**config.mk**
```make
export PLATFORM = asap7
export DESIGN_NAME = t05_bit_packer
export DESIGN_NICKNAME = d
export VERILOG_FILES = /design/src/rtl/t05_bit_packer.sv
export SDC_FILE = /design/constraint.sdc
export NUM_CORES = 1
export LEC_CHECK = 0
export BUFFER_PORTS_ARGS = -buffer_cell BUFx2_ASAP7_75t_R
export CORE_ASPECT_RATIO = 0.75
export CORE_MARGIN = 0.75
export CORE_UTILIZATION = 45
export CORNER = BC
export CTS_BUF_LIST = BUFx2_ASAP7_75t_R
export DETAILED_ROUTE_END_ITERATION = 7
export PLACE_DENSITY = 0.68
export SLEW_MARGIN = 20
export SYNTH_ARGS = -nofsm -noshare
export SYNTH_HDL_FRONTEND = slang
export SYNTH_SLANG_ARGS = --single-unit
```
**constraint.sdc**
```tcl
# times in ps, capacitances in fF
create_clock -name i_clk -period 215 [get_ports i_clk]
set_input_delay 10.75 -clock i_clk [delete_from_list [all_inputs] [get_ports i_clk]]
set_output_delay 10.75 -clock i_clk [all_outputs]
set_load 1 [all_outputs]
```
**src/rtl/t05_bit_packer.sv**
```systemverilog
// Serial-to-byte packer: MSB-first byte assembly, show-ahead byte FIFO, flush/pad/drain control.
// Optional feature macro T05_PACKER_BITCOUNT_EN builds the saturating absorbed-bit counter.
module t05_bit_packer #(
    parameter int DEPTH  = 4,
    parameter int ADDR_W = 16
) (
    input  logic              i_clk,
    input  logic              i_rst,
    input  logic              i_bit_valid,
    input  logic              i_bit_in,
    input  logic              i_flush,
    input  logic              i_byte_ready,
    output logic              o_byte_valid,
    output logic [7:0]        o_byte_data,
    output logic [ADDR_W-1:0] o_byte_addr,
    output logic [15:0]       o_bit_total,
    output logic              o_flush_done,
    output logic              o_overflow,
    output logic              o_busy
);

    localparam int PW = (DEPTH > 1) ? $clog2(DEPTH) : 1;
    localparam int CW = PW + 1;
    localparam logic [PW-1:0] PTR_ONE = PW'(1);
    localparam logic [CW-1:0] CNT_ONE = CW'(1);
    localparam logic [CW-1:0] CNT_ZERO = CW'(0);
    localparam logic [CW-1:0] CNT_FULL = CW'(DEPTH);

    typedef enum logic [1:0] {
        ST_RUN   = 2'd0,
        ST_PAD   = 2'd1,
        ST_DRAIN = 2'd2
    } state_t;

    state_t            r_state;
    state_t            w_state_nxt;
    logic [6:0]        r_sr;
    logic [2:0]        r_bcnt;
    logic [7:0]        r_mem [DEPTH];
    logic [PW-1:0]     r_wptr;
    logic [PW-1:0]     r_rptr;
    logic [CW-1:0]     r_count;
    logic              r_valid;
    logic [7:0]        r_head;
    logic [ADDR_W-1:0] r_addr;
    logic              r_flush_done;
    logic              r_overflow;
    logic              r_busy;

    logic [6:0]        w_sr_nxt;
    logic [2:0]        w_bcnt_nxt;
    logic              w_push_req;
    logic [7:0]        w_push_data;
    logic              w_push_ok;
    logic              w_pop;
    logic              w_full;
    logic              w_absorb;
    logic              w_bit_drop;
    logic              w_done;
    logic [7:0]        w_pad_byte;
    logic [CW-1:0]     w_count_nxt;
    logic [PW-1:0]     w_rptr_nxt;
    logic [7:0]        w_head_nxt;

    assign w_full     = (r_count == CNT_FULL);
    assign w_pop      = r_valid && i_byte_ready;
    assign w_pad_byte = {1'b0, r_sr} << (4'd8 - {1'b0, r_bcnt});
    assign w_push_ok  = w_push_req && (!w_full || w_pop);

    // Next-state and datapath control for RUN/PAD/DRAIN
    always_comb begin
        w_state_nxt = r_state;
        w_sr_nxt    = r_sr;
        w_bcnt_nxt  = r_bcnt;
        w_push_req  = 1'b0;
        w_push_data = 8'h00;
        w_absorb    = 1'b0;
        w_bit_drop  = 1'b0;
        w_done      = 1'b0;
        case (r_state)
            ST_RUN: begin
                if (i_bit_valid) begin
                    w_absorb   = 1'b1;
                    w_sr_nxt   = {r_sr[5:0], i_bit_in};
                    w_bcnt_nxt = r_bcnt + 3'd1;
                    if (r_bcnt == 3'd7) begin
                        w_push_req  = 1'b1;
                        w_push_data = {r_sr, i_bit_in};
                    end else begin
                        w_push_req  = 1'b0;
                    end
                end else begin
                    w_absorb = 1'b0;
                end
                if (i_flush) begin
                    w_state_nxt = (w_bcnt_nxt != 3'd0) ? ST_PAD : ST_DRAIN;
                end else begin
                    w_state_nxt = ST_RUN;
                end
            end
            ST_PAD: begin
                w_bit_drop = i_bit_valid;
                // The pad byte waits for room; it is never dropped.
                if (!w_full || w_pop) begin
                    w_push_req  = 1'b1;
                    w_push_data = w_pad_byte;
                    w_sr_nxt    = 7'd0;
                    w_bcnt_nxt  = 3'd0;
                    w_state_nxt = ST_DRAIN;
                end else begin
                    w_state_nxt = ST_PAD;
                end
            end
            ST_DRAIN: begin
                w_bit_drop = i_bit_valid;
                if (r_count == CNT_ZERO) begin
                    w_done      = 1'b1;
                    w_state_nxt = ST_RUN;
                end else begin
                    w_state_nxt = ST_DRAIN;
                end
            end
            default: begin
                w_state_nxt = ST_RUN;
            end
        endcase
    end

    // FIFO occupancy, read pointer and registered show-ahead head byte
    always_comb begin
        w_rptr_nxt = w_pop ? (r_rptr + PTR_ONE) : r_rptr;
        case ({w_push_ok, w_pop})
            2'b10:   w_count_nxt = r_count + CNT_ONE;
            2'b01:   w_count_nxt = r_count - CNT_ONE;
            default: w_count_nxt = r_count;
        endcase
        if (w_count_nxt == CNT_ZERO) begin
            w_head_nxt = 8'h00;
        end else if (w_push_ok && (r_wptr == w_rptr_nxt)) begin
            w_head_nxt = w_push_data;
        end else begin
            w_head_nxt = r_mem[w_rptr_nxt];
        end
    end

    // FIFO storage; contents are discarded on reset through the pointers
    always_ff @(posedge i_clk) begin
        if (w_push_ok) begin
            r_mem[r_wptr] <= w_push_data;
        end
    end

    // Control, pointer, counter and flag registers
    always_ff @(posedge i_clk) begin
        if (i_rst) begin
            r_state      <= ST_RUN;
            r_sr         <= 7'd0;
            r_bcnt       <= 3'd0;
            r_wptr       <= '0;
            r_rptr       <= '0;
            r_count      <= CNT_ZERO;
            r_valid      <= 1'b0;
            r_head       <= 8'h00;
            r_addr       <= '0;
            r_flush_done <= 1'b0;
            r_overflow   <= 1'b0;
            r_busy       <= 1'b0;
        end else begin
            r_state      <= w_state_nxt;
            r_sr         <= w_sr_nxt;
            r_bcnt       <= w_bcnt_nxt;
            r_wptr       <= w_push_ok ? (r_wptr + PTR_ONE) : r_wptr;
            r_rptr       <= w_rptr_nxt;
            r_count      <= w_count_nxt;
            r_valid      <= (w_count_nxt != CNT_ZERO);
            r_head       <= w_head_nxt;
            r_addr       <= w_pop ? (r_addr + ADDR_W'(1)) : r_addr;
            r_flush_done <= w_done;
            r_overflow   <= r_overflow || w_bit_drop || (w_push_req && !w_push_ok);
            r_busy       <= (w_state_nxt == ST_PAD) || (w_state_nxt == ST_DRAIN);
        end
    end

`ifdef T05_PACKER_BITCOUNT_EN
    logic [15:0] r_bit_total;

    // Saturating count of bits absorbed in RUN
    always_ff @(posedge i_clk) begin
        if (i_rst) begin
            r_bit_total <= 16'h0000;
        end else if (w_absorb && (r_bit_total != 16'hFFFF)) begin
            r_bit_total <= r_bit_total + 16'h0001;
        end else begin
            r_bit_total <= r_bit_total;
        end
    end

    assign o_bit_total = r_bit_total;
`else
    assign o_bit_total = 16'h0000;
`endif

    assign o_byte_valid = r_valid;
    assign o_byte_data  = r_head;
    assign o_byte_addr  = r_addr;
    assign o_flush_done = r_flush_done;
    assign o_overflow   = r_overflow;
    assign o_busy       = r_busy;

endmodule

```
==> flow_summary.json, run 1 <==
{
  "status": "complete, but fails checks",
  "violations": "negative setup slack",
  "finalNetCount": 566,
  "hold_slack_ps": 3.09,
  "drcViolationCount": 0,
  "die-area_um2": 174,
  "path_clk_slew_ps": 33,
  "hold_viol": 0,
  "clock_latency_ps": 50,
  "irDropWorstVdd_v": 0.00625,
  "crit_path_end_kind": "register",
  "coreArea_um2": 134,
  "rsz0062_at_grt": "yes",
  "fin_total_pwr_mw": 1.76,
  "finalSetupViolCount": 4,
  "totalWireLength_mm": 1.13,
  "design_area_um2": 70.3,
  "ys.flop_type": "DFFHQNx1",
  "critPathMaxStageDelay_ps": 46,
  "final_util": 0.524,
  "yosys.cell_count.top_type": "DFFHQNx1",
  "cts_root_buf": "BUFx2",
  "synth-async-reset-ratio": 0,
  "synth_top_cell_by_area": "DFFHQNx1",
  "cts_max_level": 3,
  "slew_viol_final": 0,
  "cp_cell_sequence": "OR4x1 -> OR4x1 -> OR5x1 -> OR3x1 -> XNOR2x2 -> AND2x2",
  "skew_ps": 4.50,
  "critPathLaunchType": "register",
  "start_util": 0.457,
  "cp_common_cell": "OR4x1",
  "crit_buf_inv": 0,
  "gr-usage-all-layers": 0.0804,
  "drv_cap": 0,
  "tns_ps": -6.68,
  "cp_max_fo": 5,
  "ant_nets": 0,
  "diodes": 0,
  "hpwl_um": 840,
  "clock.fmax_mhz": 4580,
  "slew_headroom": 0.815,
  "place_ws_ps": -3.47,
  "critical_path_required_ps": 256,
  "area.growth.synth_to_final_pct": 14.5,
  "wl_per_cell_um": 1.76,
  "rows": 37,
  "first_iter_violations": 79,
  "period_share": 1.02,
  "dpl-instance-area_um2": 67.8,
  "worstSetupPathType": "reg2reg",
  "fin_crit_ps": 218,
  "synth_seq_cells": 79,
  "grt_pass1_wl_mm": 1.85,
  "numPortBuffers": 33,
  "cts_sinks": 79,
  "die_y_um": 11.6,
  "clock_path_buffers": 2,
  "synth_warnings": 1,
  "numCtsBuffers": 9,
  "fill_cells": 701,
  "firstDrtPassIters": 4,
  "power_density_nw_per_um2": 25100,
  "grt_pass1_vias": 3925,
  "final_layout_size_suffix_gt1_frac": 0.412,
  "io_pins": 50,
  "synth_common_cells": "DFFHQNx1 (79), INVx1 (58), OA21x2 (46), BUFx2 (42), NAND2x1 (42)",
  "finalNonFillerCells": 639,
  "syn_inst": 489,
  "tightest_slew_ps": 59.1,
  "cp_data_arrival_time_ps": 260,
  "min-delay-path-class": "in2reg",
  "cts_tree": "built",
  "grt_max_degree": 26,
  "critPathTopFamily": "simple AND/OR/NAND/NOR gates",
  "routed-via-count": 4318,
  "avgViaCountPerCell": 6.76,
  "synth_top_area_frac": 0.375,
  "netlist_area_um2": 61.4,
  "p_leak_nw": 47.6,
  "syn_avg_cell_area_um2": 0.126,
  "overflow": 0,
  "critPathSlowestCell": "OR5x1",
  "synth_area_leaders": "DFFHQNx1 (38%), OA21x2 (7.6%), NAND2x1 (6.0%), BUFx2 (5.0%), INVx1 (4.1%)",
  "seq_area_um2": 23.0,
  "place_inst": 612,
  "die_w_um": 15.0,
  "multi_input_area_um2": 32.5,
  "ys_seq_area_frac": 0.375,
  "ys_types": 34,
  "setup_slack_ps": -3.44,
  "gp_congestion": 0.522
}
[cell families (layout without fill, tap and decap cells)]
kind of cell	count (synthesis)	in the layout	synth area share
DFF	79	79	0.375
and+or+nand+nor	162	162	0.240
buffers and inverters	103	164	0.0964
AOI/OAI and AO/OA	132	132	0.257
other	1	16	0.000712
xor gates and xnor gates	12	12	0.0313
[timing repair]
item	in CTS	in global routing
setup buffers	1	2
setup endpoints to repair	3	19
hold buffers	8	0
resized for setup	0	2
pin swaps	2	1
hold endpoints to repair	9	0
[path summary, 6_finish.rpt]
check                               startpoint         endpoint  slack, ps  depth (start not counted)
worst max-delay path            o_byte_addr[3]  o_byte_addr[12]         -3                          6
worst min-delay path              i_byte_ready   o_byte_addr[4]          3                          5
worst max register to register  o_byte_addr[3]  o_byte_addr[12]         -3                          6
worst min register to register     r_mem[2][5]      r_mem[2][5]         38                          1
[layout make-up]
cell class	count	share of cell area
Multi-Input combinational cell	306	0.462
Sequential cell	79	0.328
Timing Repair Buffer	89	0.111
Inverter	59	0.0371
Tap cell	74	0.0307
Clock inverter	7	0.0129
Tie cell	16	0.00995
Clock buffer	9	0.00933
[layout by cell type (no fill, tap or decap), types with 2 or more instances in the layout]
master    count
AOI211x1     13
OR2x2        16
OR5x1         3
INVx2         3
AO21x1       19
BUFx2        50
NAND3x1       3
AND3x1       20
BUFx3        37
AND4x1        4
INVx1        57
INVx6         2
AOI221x1      3
AND2x2       28
OAI22x1       9
OR3x1        28
XNOR2x2      11
TIELOx1      16
INVx4         3
OR4x1         7
DFFHQNx1     79
BUFx6f       10
OA21x2       46
NOR2x1        7
OAI21x1       6
NAND2x1      42
AND5x1        2
AOI21x1      12
OA211x2      19
[power breakdown]
part / internal (mW) / switching, mW
Combinational: 0.362 / 0.287
Clock: 0.0836 / 0.227
Sequential: 0.735 / 0.0679
[tightest hold or removal path: cells and delay by family]
family,cells,cell delay [ps]
AND/OR/NAND/NOR,3,33
buffers and inverters,2,23
[state kept, by name (all words and copies together), names as in the netlist]
name	cells
r_bcnt	3
r_rptr	2
r_mem	32
r_count	3
o_flush_done	1
o_byte_data	8
r_sr	7
o_byte_addr	16
o_overflow	1
r_wptr	2
r_state	2
o_busy	1
o_byte_valid	1
[per-layer routing]
layer | track usage | wire length [um] | up-vias
M7 | 0 | 0 | -
M6 | 0 | 0 | 0
M5 | 0.0190 | 29 | 0
M4 | 0.0251 | 97 | 37
M3 | 0.139 | 478 | 213
M2 | 0.212 | 521 | 2300
M1 | - | - | 1768
(Power assumes the default switching activity.)
==> run 2, diff against run 1 <==
--- a/config.mk
+++ b/config.mk
@@ -6,7 +6,6 @@
 export NUM_CORES = 1
 export LEC_CHECK = 0
 export BUFFER_PORTS_ARGS = -buffer_cell BUFx2_ASAP7_75t_R
-export CORE_ASPECT_RATIO = 0.75
 export CORE_MARGIN = 0.75
 export CORE_UTILIZATION = 45
 export CORNER = BC
==> flow_summary.json, run 2 (same netlist as run 1, synthesis figures left out) <==
{
  "status": "finished clean",
  "place_ws_ps": 0.219,
  "path_clk_slew_ps": 30,
  "cp_data_arrival_time_ps": 254,
  "avgViaCountPerCell": 6.63,
  "irDropWorstVdd_v": 0.00819,
  "hold_viol": 0,
  "start_util": 0.453,
  "gr-usage-all-layers": 0.0798,
  "place_inst": 624,
  "rsz0062_at_grt": "yes",
  "die_y_um": 13.2,
  "seq_area_um2": 23.0,
  "multi_input_area_um2": 32.5,
  "fin_crit_ps": 212,
  "skew_ps": 5.33,
  "io_pins": 50,
  "finalSetupViolCount": 0,
  "cts_tree": "built",
  "min-delay-path-class": "in2reg",
  "tns_ps": 0,
  "rows": 43,
  "worstSetupPathType": "reg2reg",
  "totalWireLength_mm": 1.10,
  "finalNetCount": 575,
  "grt_pass1_wl_mm": 1.83,
  "wl_per_cell_um": 1.67,
  "clock.fmax_mhz": 4710,
  "first_iter_violations": 81,
  "wl_m2_um": 463,
  "critPathSlowestCell": "OR5x1",
  "clock_latency_ps": 51,
  "grt_pass1_vias": 4212,
  "critical_path_required_ps": 257,
  "diodes": 0,
  "numCtsBuffers": 9,
  "wl_m3_um": 532,
  "critPathMaxStageDelay_ps": 43,
  "period_share": 0.988,
  "grt_max_degree": 21,
  "hpwl_um": 816,
  "firstDrtPassIters": 4,
  "cts_max_level": 3,
  "cp_max_fo": 4,
  "area.growth.synth_to_final_pct": 15.5,
  "ant_nets": 0,
  "final_cell_mix": "DFFHQNx1 (79), INVx1 (57), BUFx2 (53), OA21x2 (46), BUFx3 (46)",
  "crit_path_end_kind": "register",
  "gp_congestion": 0.584,
  "numPortBuffers": 33,
  "power_density_nw_per_um2": 24800,
  "finalNonFillerCells": 660,
  "final_common_cell": "DFFHQNx1",
  "final_layout_size_suffix_gt1_frac": 0.422,
  "slew_headroom": 0.757,
  "critPathLaunchType": "register",
  "largest_reg_flops": 32,
  "overflow": 0,
  "drv_cap": 0,
  "slew_viol_final": 0,
  "cp_cell_sequence": "OR4x1 -> OR4x1 -> OR5x1 -> OR3x1 -> XNOR2x2 -> AND2x2",
  "cp_common_cell": "OR4x1",
  "final_util": 0.524,
  "tightest_slew_ps": 77.8,
  "m4WireLength_um": 73,
  "cts_root_buf": "BUFx2",
  "setup_slack_ps": 2.68,
  "coreArea_um2": 135,
  "fill_cells": 712,
  "drcViolationCount": 0,
  "top_register": "r_mem",
  "p_leak_nw": 47.8,
  "cts_sinks": 79,
  "die-area_um2": 174,
  "die_w_um": 13.2,
  "routed-via-count": 4374,
  "clock_path_buffers": 2
}
==> run 2: path summary, 6_finish.rpt <==
check                           cells after the start            from         endpoint  slack, ps
worst max-delay path                                6  o_byte_addr[1]  o_byte_addr[12]          3
worst min-delay path                                5    i_byte_ready   o_byte_addr[4]          4
worst max register to register                      6  o_byte_addr[1]  o_byte_addr[12]          3
worst min register to register                      1     r_mem[2][5]      r_mem[2][5]         39
==> run 2: final cells by class <==
class,instances,share of cell area
Inverter,59,0.0368
Tap cell,86,0.0353
Tie cell,16,0.00986
Sequential cell,79,0.325
Timing Repair Buffer,98,0.118
Clock buffer,9,0.00925
Clock inverter,7,0.00843
Multi-Input combinational cell,306,0.458
==> run 2: per-layer routing <==
| metal | up-vias | share of wire | track usage |
|---|---|---|---|
| M4 | 43 | 0.066 | 0.0252 |
| M7 | - | 0 | 0.00131 |
| M5 | 0 | 0.026 | 0.0257 |
| M2 | 2357 | 0.42 | 0.176 |
| M3 | 188 | 0.48 | 0.161 |
| M6 | 0 | 0 | 0 |
| M1 | 1786 | - | - |
==> run 2: power breakdown <==
part           internal (mW)  switching, mW  total, mW
combinational          0.377          0.291      0.668
sequential             0.735         0.0653      0.800
clock                 0.0777          0.215      0.293
==> run 2: timing repair <==
| action | CTS | global route |
|---|---|---|
| setup buffers | 0 | 9 |
| setup endpoints to repair | 0 | 16 |
| hold endpoints to repair | 13 | 1 |
| resized for setup | 0 | 2 |
| hold buffers | 10 | 1 |
==> run 2: critical path: cells and delay by family (launching register included) <==
kind / cells / cell delay (ps)
xor gates and xnor gates: 1 / 21
DFF: 1 / 43
and+or+nand+nor: 5 / 140
==> run 2: through the flow <==
stage	power, mW	area, um2	hold WS, ps
floorplan	1.35	62.5	6.01
global placement	1.45	68.0	27.5
detailed placement	1.45	68.0	26.9
CTS	1.73	70.0	1.47
global route	1.82	70.9	1.18
finish	1.76	70.9	4.28
==> run 3, diff against run 2 <==
--- a/config.mk
+++ b/config.mk
@@ -6,12 +6,12 @@
 export NUM_CORES = 1
 export LEC_CHECK = 0
 export BUFFER_PORTS_ARGS = -buffer_cell BUFx2_ASAP7_75t_R
-export CORE_MARGIN = 0.75
+export CORE_MARGIN = 1
 export CORE_UTILIZATION = 45
 export CORNER = BC
 export CTS_BUF_LIST = BUFx2_ASAP7_75t_R
 export DETAILED_ROUTE_END_ITERATION = 7
-export PLACE_DENSITY = 0.68
+export PLACE_DENSITY = 0.66
 export SLEW_MARGIN = 20
 export SYNTH_ARGS = -nofsm -noshare
 export SYNTH_HDL_FRONTEND = slang
==> flow_summary.json, run 3 (same netlist as run 1, synthesis figures left out) <==
{
  "status": "finished clean",
  "wl_per_cell_um": 1.67,
  "hold_slack_ps": 4.81,
  "finalNetCount": 569,
  "worstSetupPathType": "reg2reg",
  "fin_crit_ps": 215,
  "p_comb_frac": 0.376,
  "cp_data_arrival_time_ps": 256,
  "final_cell_mix": "DFFHQNx1 (79), INVx1 (57), BUFx2 (53), OA21x2 (46)",
  "grt_pass1_vias": 3917,
  "totalWireLength_mm": 1.09,
  "min-delay-path-class": "in2reg",
  "final_util": 0.534,
  "rows": 42,
  "slew_headroom": 0.816,
  "seq_power_share": 0.469,
  "critPathLaunchType": "register",
  "gr-usage-all-layers": 0.0724,
  "wl_m3_um": 506,
  "io_pins": 50,
  "area.growth.synth_to_final_pct": 14.4,
  "p_switching_uw": 541,
  "cts_max_level": 3,
  "coreArea_um2": 132,
  "cp_common_cell": "OR4x1",
  "top_register": "r_mem",
  "hpwl_um": 820,
  "cts_tree": "built",
  "design_area_um2": 70.3,
  "tns_ps": 0,
  "swShare": 0.317,
  "wl_m2_um": 474,
  "skew_ps": 3.86,
  "period_share": 0.999,
  "final_common_cell": "DFFHQNx1",
  "critPathMaxStageDelay_ps": 45,
  "critical_path_required_ps": 256,
  "reg2regPathDepth": 6,
  "cts_sinks": 79,
  "gp_congestion": 0.512,
  "clock_latency_ps": 48,
  "cp_cell_sequence": "OR4x1 -> OR4x1 -> OR5x1 -> OR3x1 -> XNOR2x2 -> AND2x2",
  "grt_pass1_wl_mm": 1.81,
  "path_clk_slew_ps": 28,
  "finalSetupViolCount": 0,
  "diodes": 0,
  "multi_input_area_um2": 32.6,
  "seq_area_um2": 23.0,
  "clock_path_buffers": 2,
  "routed-via-count": 4234,
  "avgViaCountPerCell": 6.50,
  "hold_depth": 4,
  "tightest_slew_ps": 59.0,
  "slew_viol_final": 0,
  "numPortBuffers": 33,
  "p_leak_nw": 47.4,
  "cp.depth": 6,
  "die_y_um": 13.7,
  "irDropWorstVdd_v": 0.00778,
  "drv_cap": 0,
  "internal_power_mw": 1.17,
  "numCtsBuffers": 9,
  "start_util": 0.466,
  "crit_path_end_kind": "register",
  "cts_root_buf": "BUFx2",
  "die-area_um2": 187,
  "hold_viol": 0,
  "overflow": 0,
  "power_density_nw_per_um2": 24300,
  "dpl-instance-area_um2": 67.9,
  "largest_reg_flops": 32,
  "place_ws_ps": -1.88,
  "finalNonFillerCells": 651,
  "die_w_um": 13.7,
  "fin_total_pwr_mw": 1.71,
  "critPathTopFamily": "simple AND/OR/NAND/NOR gates",
  "ant_nets": 0,
  "grt_max_degree": 25,
  "final_layout_size_suffix_gt1_frac": 0.422,
  "rsz0062_at_grt": "yes",
  "clock.fmax_mhz": 4660,
  "m4WireLength_um": 77,
  "drcViolationCount": 0,
  "crit_buf_inv": 0,
  "first_iter_violations": 68,
  "top_layer": "M5",
  "p_clk_frac": 0.155,
  "place_inst": 622,
  "critPathSlowestCell": "OR5x1",
  "fill_cells": 693,
  "setup_slack_ps": 0.199,
  "cp_max_fo": 5,
  "firstDrtPassIters": 2
}
-- run 3: routing by layer --
metal,track usage,vias to the layer above
M1,-,1773
M2,0.172,2257
M3,0.136,166
M4,0.0216,38
M5,0.0243,0
M6,0,0
M7,0,-
-- run 3: path summary, 6_finish.rpt --
| path | from | endpoint | slack, ps |
|---|---|---|---|
| worst max-delay path | o_byte_addr[3] | o_byte_addr[12] | 0.2 |
| worst min-delay path | i_flush | r_state[0] | 5 |
| worst max register to register | o_byte_addr[3] | o_byte_addr[12] | 0.2 |
| worst min register to register | r_mem[2][5] | r_mem[2][5] | 38 |
-- run 3: final cells by class --
type,count,share of cell area
clock buffers,10,0.0104
clock inverters,5,0.00477
well taps,84,0.0349
repair buffers,92,0.111
multi-input cells,306,0.464
tie cells,16,0.00996
flip-flops and latches,79,0.328
inverters,59,0.0371
-- run 3: repair_timing --
action                                 in CTS  in global routing
setup endpoints to repair                   2                 20
cloned                                      0                  0
endpoints found under the hold margin      10                  0
hold buffers                               10                  0
pin swaps                                   2                  4
resized for setup                           1                  6
setup buffers                               0                  4
-- run 3: power by group through the flow --
stage          clock network [mW]  logic, mW  registers, mW
3_3_place_gp                    0      0.629          0.824
3_5_place_dp                    0      0.634          0.825
5_1_grt                     0.286      0.674          0.806
2_1_floorplan                   0      0.526          0.821
4_1_cts                     0.269      0.641          0.801
6_report                    0.264      0.643          0.800
-- run 3: worst reg2reg max path: stages (launching register included) --
cell and delay (ps):
DFFHQNx1 42, OR4x1 31, OR4x1 30, OR5x1 46
OR3x1 25, XNOR2x2 21, AND2x2 14
